[config.mk]
export PLATFORM = asap7
export DESIGN_NAME = filter_line_feeder
export DESIGN_NICKNAME = d
export VERILOG_FILES = /design/src/rtl/filter_pkg.sv /design/src/rtl/filter_line_feeder.sv
export SDC_FILE = /design/constraint.sdc
export NUM_CORES = 1
export LEC_CHECK = 0
export BUFFER_PORTS_ARGS = -buffer_cell BUFx2_ASAP7_75t_R
export CORE_MARGIN = 1.2
export CORE_UTILIZATION = 30
export CORNER = BC
export DETAILED_ROUTE_END_ITERATION = 8
export PLACE_DENSITY_LB_ADDON = 0.05
export SYNTH_ARGS = -nofsm -noshare
export SYNTH_HDL_FRONTEND = slang
export SYNTH_SLANG_ARGS = --single-unit
[constraint.sdc]
# times in ps, capacitances in fF
create_clock -name clk -period 281 [get_ports clk]
set_input_delay 28.1 -clock clk [delete_from_list [all_inputs] [get_ports clk]]
set_output_delay 28.1 -clock clk [all_outputs]
set_load 3 [all_outputs]
[src/rtl/filter_pkg.sv]
// Shared definitions for the 3x3 line-buffer filter and its line feeder.
package filter_pkg;

  localparam int unsigned PIX_W                = 16;
  localparam int unsigned CURSOR_W             = 10;
  localparam int unsigned DEFAULT_BLOCK_LENGTH = 720;

  localparam logic [2:0] StIdle  = 3'd0;
  localparam logic [2:0] StWrite = 3'd1;
  localparam logic [2:0] StGap   = 3'd2;
  localparam logic [2:0] StRdSet = 3'd3;
  localparam logic [2:0] StRdOut = 3'd4;

endpackage

[src/rtl/filter_line_feeder.sv]
// Writes raw lines into the 3x3 filter, then walks the cursor back across the line and
// forwards each settled filtered pixel downstream on a valid/ready port.
module filter_line_feeder
  import filter_pkg::*;
#(
  parameter int unsigned BLOCK_LENGTH = DEFAULT_BLOCK_LENGTH,
  parameter int unsigned PRIME_LINES  = 2,
  parameter int unsigned RD_SETTLE    = 3
) (
  input  logic                clk,
  input  logic                reset_n,
  input  logic [PIX_W-1:0]    s_data,
  input  logic                s_valid,
  input  logic                s_sof,
  output logic                s_ready,
  output logic [PIX_W-1:0]    f_d_in,
  output logic                f_wren,
  output logic [CURSOR_W-1:0] f_cursor,
  input  logic [PIX_W-1:0]    f_d_out,
  input  logic                f_d_rdy,
  output logic [PIX_W-1:0]    m_data,
  output logic                m_valid,
  output logic                m_last,
  input  logic                m_ready,
  output logic                sof_err
);

  localparam int unsigned SettleW = (RD_SETTLE > 3) ? $clog2(RD_SETTLE + 1) : 2;
  localparam int unsigned LcW     = $clog2(PRIME_LINES + 2);

  localparam logic [CURSOR_W-1:0] LastIdx    = CURSOR_W'(BLOCK_LENGTH - 1);
  localparam logic [SettleW-1:0]  SettleInit = SettleW'(RD_SETTLE);
  localparam logic [LcW-1:0]      LcMax      = LcW'(PRIME_LINES + 1);
  localparam logic [LcW-1:0]      LcPrime    = LcW'(PRIME_LINES);

  logic [2:0]          state_q, state_d;
  logic [CURSOR_W-1:0] wr_idx_q, wr_idx_d;
  logic [CURSOR_W-1:0] rd_idx_q, rd_idx_d;
  logic [LcW-1:0]      line_cnt_q, line_cnt_d;
  logic [SettleW-1:0]  settle_q, settle_d;
  logic                s_ready_q, s_ready_d;
  logic                f_wren_q, f_wren_d;
  logic [CURSOR_W-1:0] f_cursor_q, f_cursor_d;
  logic [PIX_W-1:0]    f_d_in_q, f_d_in_d;
  logic [PIX_W-1:0]    m_data_q, m_data_d;
  logic                m_valid_q, m_valid_d;
  logic                m_last_q, m_last_d;
  logic                sof_err_q, sof_err_d;
  logic [LcW-1:0]      lc_inc;
  logic                accept;

  assign accept = (state_q == StWrite) && s_valid && s_ready_q;

  always_comb begin
    state_d    = state_q;
    wr_idx_d   = wr_idx_q;
    rd_idx_d   = rd_idx_q;
    line_cnt_d = line_cnt_q;
    settle_d   = settle_q;
    s_ready_d  = s_ready_q;
    f_wren_d   = f_wren_q;
    f_cursor_d = f_cursor_q;
    f_d_in_d   = f_d_in_q;
    m_data_d   = m_data_q;
    m_valid_d  = m_valid_q;
    m_last_d   = m_last_q;
    sof_err_d  = 1'b0;
    lc_inc     = (line_cnt_q == LcMax) ? LcMax : line_cnt_q + LcW'(1);

    case (state_q)
      StIdle: begin
        if (s_valid) begin
          state_d    = StWrite;
          wr_idx_d   = '0;
          s_ready_d  = 1'b1;
          f_wren_d   = 1'b1;
          f_cursor_d = '0;
        end
      end
      StWrite: begin
        // f_wren stays high across stalls; the filter rotates rows on its rising edge.
        if (accept) begin
          f_d_in_d   = s_data;
          f_cursor_d = wr_idx_q;
          if (s_sof && (wr_idx_q == '0)) line_cnt_d = '0;
          if (s_sof && (wr_idx_q != '0)) sof_err_d = 1'b1;
          if (wr_idx_q == LastIdx) begin
            state_d   = StGap;
            s_ready_d = 1'b0;
            f_wren_d  = 1'b0;
          end else begin
            wr_idx_d = wr_idx_q + CURSOR_W'(1);
          end
        end
      end
      StGap: begin
        line_cnt_d = lc_inc;
        if (lc_inc > LcPrime) begin
          state_d    = StRdSet;
          rd_idx_d   = '0;
          f_cursor_d = '0;
          settle_d   = SettleInit;
        end else begin
          state_d = StIdle;
        end
      end
      StRdSet: begin
        // f_d_rdy is ignored until the cursor has had time to settle.
        if (settle_q != '0) begin
          settle_d = settle_q - SettleW'(1);
        end else if (f_d_rdy) begin
          m_data_d  = f_d_out;
          m_valid_d = 1'b1;
          m_last_d  = (rd_idx_q == LastIdx);
          state_d   = StRdOut;
        end
      end
      StRdOut: begin
        if (m_ready) begin
          m_valid_d = 1'b0;
          if (m_last_q) begin
            state_d = StIdle;
          end else begin
            rd_idx_d   = rd_idx_q + CURSOR_W'(1);
            f_cursor_d = rd_idx_q + CURSOR_W'(1);
            settle_d   = SettleInit;
            state_d    = StRdSet;
          end
        end
      end
      default: state_d = StIdle;
    endcase
  end

  always_ff @(posedge clk or negedge reset_n) begin
    if (!reset_n) begin
      state_q    <= StIdle;
      wr_idx_q   <= '0;
      rd_idx_q   <= '0;
      line_cnt_q <= '0;
      settle_q   <= '0;
      s_ready_q  <= 1'b0;
      f_wren_q   <= 1'b0;
      f_cursor_q <= '0;
      f_d_in_q   <= '0;
      m_data_q   <= '0;
      m_valid_q  <= 1'b0;
      m_last_q   <= 1'b0;
      sof_err_q  <= 1'b0;
    end else begin
      state_q    <= state_d;
      wr_idx_q   <= wr_idx_d;
      rd_idx_q   <= rd_idx_d;
      line_cnt_q <= line_cnt_d;
      settle_q   <= settle_d;
      s_ready_q  <= s_ready_d;
      f_wren_q   <= f_wren_d;
      f_cursor_q <= f_cursor_d;
      f_d_in_q   <= f_d_in_d;
      m_data_q   <= m_data_d;
      m_valid_q  <= m_valid_d;
      m_last_q   <= m_last_d;
      sof_err_q  <= sof_err_d;
    end
  end

  assign s_ready  = s_ready_q;
  assign f_wren   = f_wren_q;
  assign f_cursor = f_cursor_q;
  assign f_d_in   = f_d_in_q;
  assign m_data   = m_data_q;
  assign m_valid  = m_valid_q;
  assign m_last   = m_last_q;
  assign sof_err  = sof_err_q;

endmodule
==> qor.txt <==
status -> complete, no violations
DRT Pass-1 Iters -> 3
endpoints failing setup -> 0
slew margin rel. -> 64.5%
Max Clock Freq -> 4.00 GHz
Final Cycle Share -> 88.9%
XOR/XNOR share of the synthesized area -> 1.15%
MaxCap Viol Count -> 0
Fillers -> 963
Worst R2R Path Depth -> 5
mapped cell area -> 55.9 µm²
final std cells w/o fill -> 679
Worst-Margin Slew -> 113 ps
grt peak-use layer -> M2
Clock transition at path regs -> 17 ps
Layout area overhead -> 26.4%
buffer depth of the longest clock path -> 2
GRT Residual Overflow -> 0
layout cell share with drive strength beyond 1 -> 33.9%
Iter 0 DRT Violations -> 78
Post-synth top flop -> DFFASRHQNx1
GRT Overall Usage -> 6.20%
largest family of logic cells by synthesized area -> compound AO/OA/AOI/OAI gates
Skew-Pair Late Insertion Delay -> 47 ps
Crit. End Element -> register
Worst EP arrival -> 283 ps
FP Rows -> 50
Fin Setup TNS -> 0 ps
DR WL M4 -> 71 µm
Placer Congestion -> 0.530
Die Ht -> 16.1 µm
Simple-Gate Fraction of Synth Area -> 19.3%
register area share after synthesis -> 49.5%
Die ar. -> 258 µm²
cts bufs inserted -> 9
Clock Skew -> 3.35 ps
yosys warns -> 1
die width -> 16.1 µm
RSZ-0062 raised after global routing -> false
CTS H-tree depth -> 3
synth unique cells -> 36
commonest non-fill, non-tap cell in the layout -> BUFx2
final WL -> 1290 µm
hold crit path type -> in2async
critical path type -> reg2reg
Post-synth ARST share -> 100%
port buffer count -> 84
Vias per Instance -> 6.10
I/O pins -> 85
Starting Density -> 30.4%
Seq cells post-synth -> 73
via count -> 4140
post-synth top area share -> 49.5%
M2 WL -> 576 µm
Crit path required time -> 314 ps
crit path launch type -> register
power per cell area -> 29700 mW/mm²
TritonCTS clock tree -> built
grt M2 use -> 14.9%
Slew Limit Fails -> 0
Yosys top cell by area -> DFFASRHQNx1
vias in the first global route -> 3941
total core area -> 184 µm²
DP Cell Count -> 642
VDD IR-drop max -> 0.00519 V
top cells by area, synth -> DFFASRHQNx1 (49%), AO21x1 (8.9%), INVx1 (5.4%)
Routed Antenna Nets -> 0
Post-DP HPWL -> 941 µm
CTS Root Cell -> BUFx4
most frequent cells in the layout -> BUFx2 (108), DFFASRHQNx1 (73), TIEHIx1 (73)
Worst Path Max Fanout -> 19
Layout Nets -> 612
WL M3 -> 585 µm
WL per Instance -> 1.89 µm
Final Core Density -> 38.5%
Tmin final -> 250 ps
Mapped Cells -> 396
Lkg Pwr -> 32.8 nW
CTS sink cnt -> 73
DRC -> 0
adder-cell share of the synthesized area -> 0%
final hold vios -> 0
compound-gate portion of the synthesized area -> 21.3%
antenna cell count -> 0
grt M3 use -> 11.4%
syn_area_per_cell -> 0.141 µm²
maximum number of pins on one net before global-route repair -> 46
first-pass GRT wire length -> 2030 µm
M4 Usage GRT -> 1.75%
power breakdown:
part / internal (mW) / switching, mW
clock network: 0.148 / 0.136
logic: 0.498 / 0.567
registers: 0.612 / 0.136
stage by stage:
stage | total power, mW | setup slack [ps] | cell area [µm²] | hold slack, ps
floorplan | 1.59 | 66.1 | 59.1 | 11.2
global placement | 1.82 | 43.1 | 67.3 | 38.0
detailed placement | 1.83 | 38.0 | 67.3 | 38.3
CTS | 2.12 | 36.3 | 70.6 | 0.720
global route | 2.19 | 24.5 | 70.7 | 0.0567
finish | 2.10 | 31.3 | 70.7 | 2.20
cells by family (layout without fill, tap and decap cells):
group,count (synthesis),after routing
simple gates,114,114
other cells,1,73
xor+xnor,4,4
buf+inv,90,201
compound gates,114,114
flops,73,73
cell usage after synthesis (4+ instances only):
library cell and n:
AND4x1 7, NAND2x1 16, OR3x1 12, BUFx2 14
INVx1 69, AND2x2 19, OR2x2 5, NOR2x1 20
OR4x1 7, OAI21x1 13, OA21x2 18, AO21x1 57
BUFx6f 4, DFFASRHQNx1 73, XNOR2x2 4, AOI21x1 4
AO32x1 7, AND3x1 13
area by class of cell:
cell class                      count  area (µm²)  share of cell area [%]
Clock buffer                       15        1.72                    2.43
Inverter                           69        3.02                    4.27
Tie cell                           73        3.19                    4.52
Sequential cell                    73        27.7                    39.2
Timing Repair Buffer              116        8.73                    12.4
Tap cell                          100        2.92                    4.13
Multi-Input combinational cell    232        23.3                    33.0
Clock inverter                      1      0.0875                   0.124
routing by layer:
metal  share of wire, %  vias up
M7                    0        -
M6                    0        0
M5                  4.0        0
M4                  5.5       55
M3                   46      158
M2                   45     2325
M1                    -     1602
critical path: stages, from the launching register on:
cell,delay (ps)
DFFASRHQNx1,67
INVx1,27
OA211x2,25
OAI21x1,37
NAND2x2,46
OA21x2,26
sequential cells by signal, summed over array words and instances, names as in the netlist:
signal / count
f_d_in: 16
m_valid: 1
state_q: 3
m_last: 1
settle_q: 2
rd_idx_q: 10
m_data: 16
sof_err: 1
wr_idx_q: 10
line_cnt_q: 2
f_wren: 1
f_cursor: 10
final timing paths:
| kind | start | endpoint | slack (ps) |
|---|---|---|---|
| max in group asynchronous | reset_n | rd_idx_q[4] | 213 |
| worst min register to register | m_last | m_last | 38 |
| worst max register to register | state_q[2] | f_cursor[3] | 31 |
| worst max-delay path | state_q[2] | f_cursor[3] | 31 |
| min in group clk | f_d_out[6] | m_data[6] | 4 |
| worst min-delay path | reset_n | state_q[0] | 2 |
what timing repair did:
item	in CTS	in global routing
resized for setup	0	0
hold endpoints to repair	37	1
setup buffers	0	0
hold buffers	20	1
No activity file was read; power rests on OpenSTA's default activity.
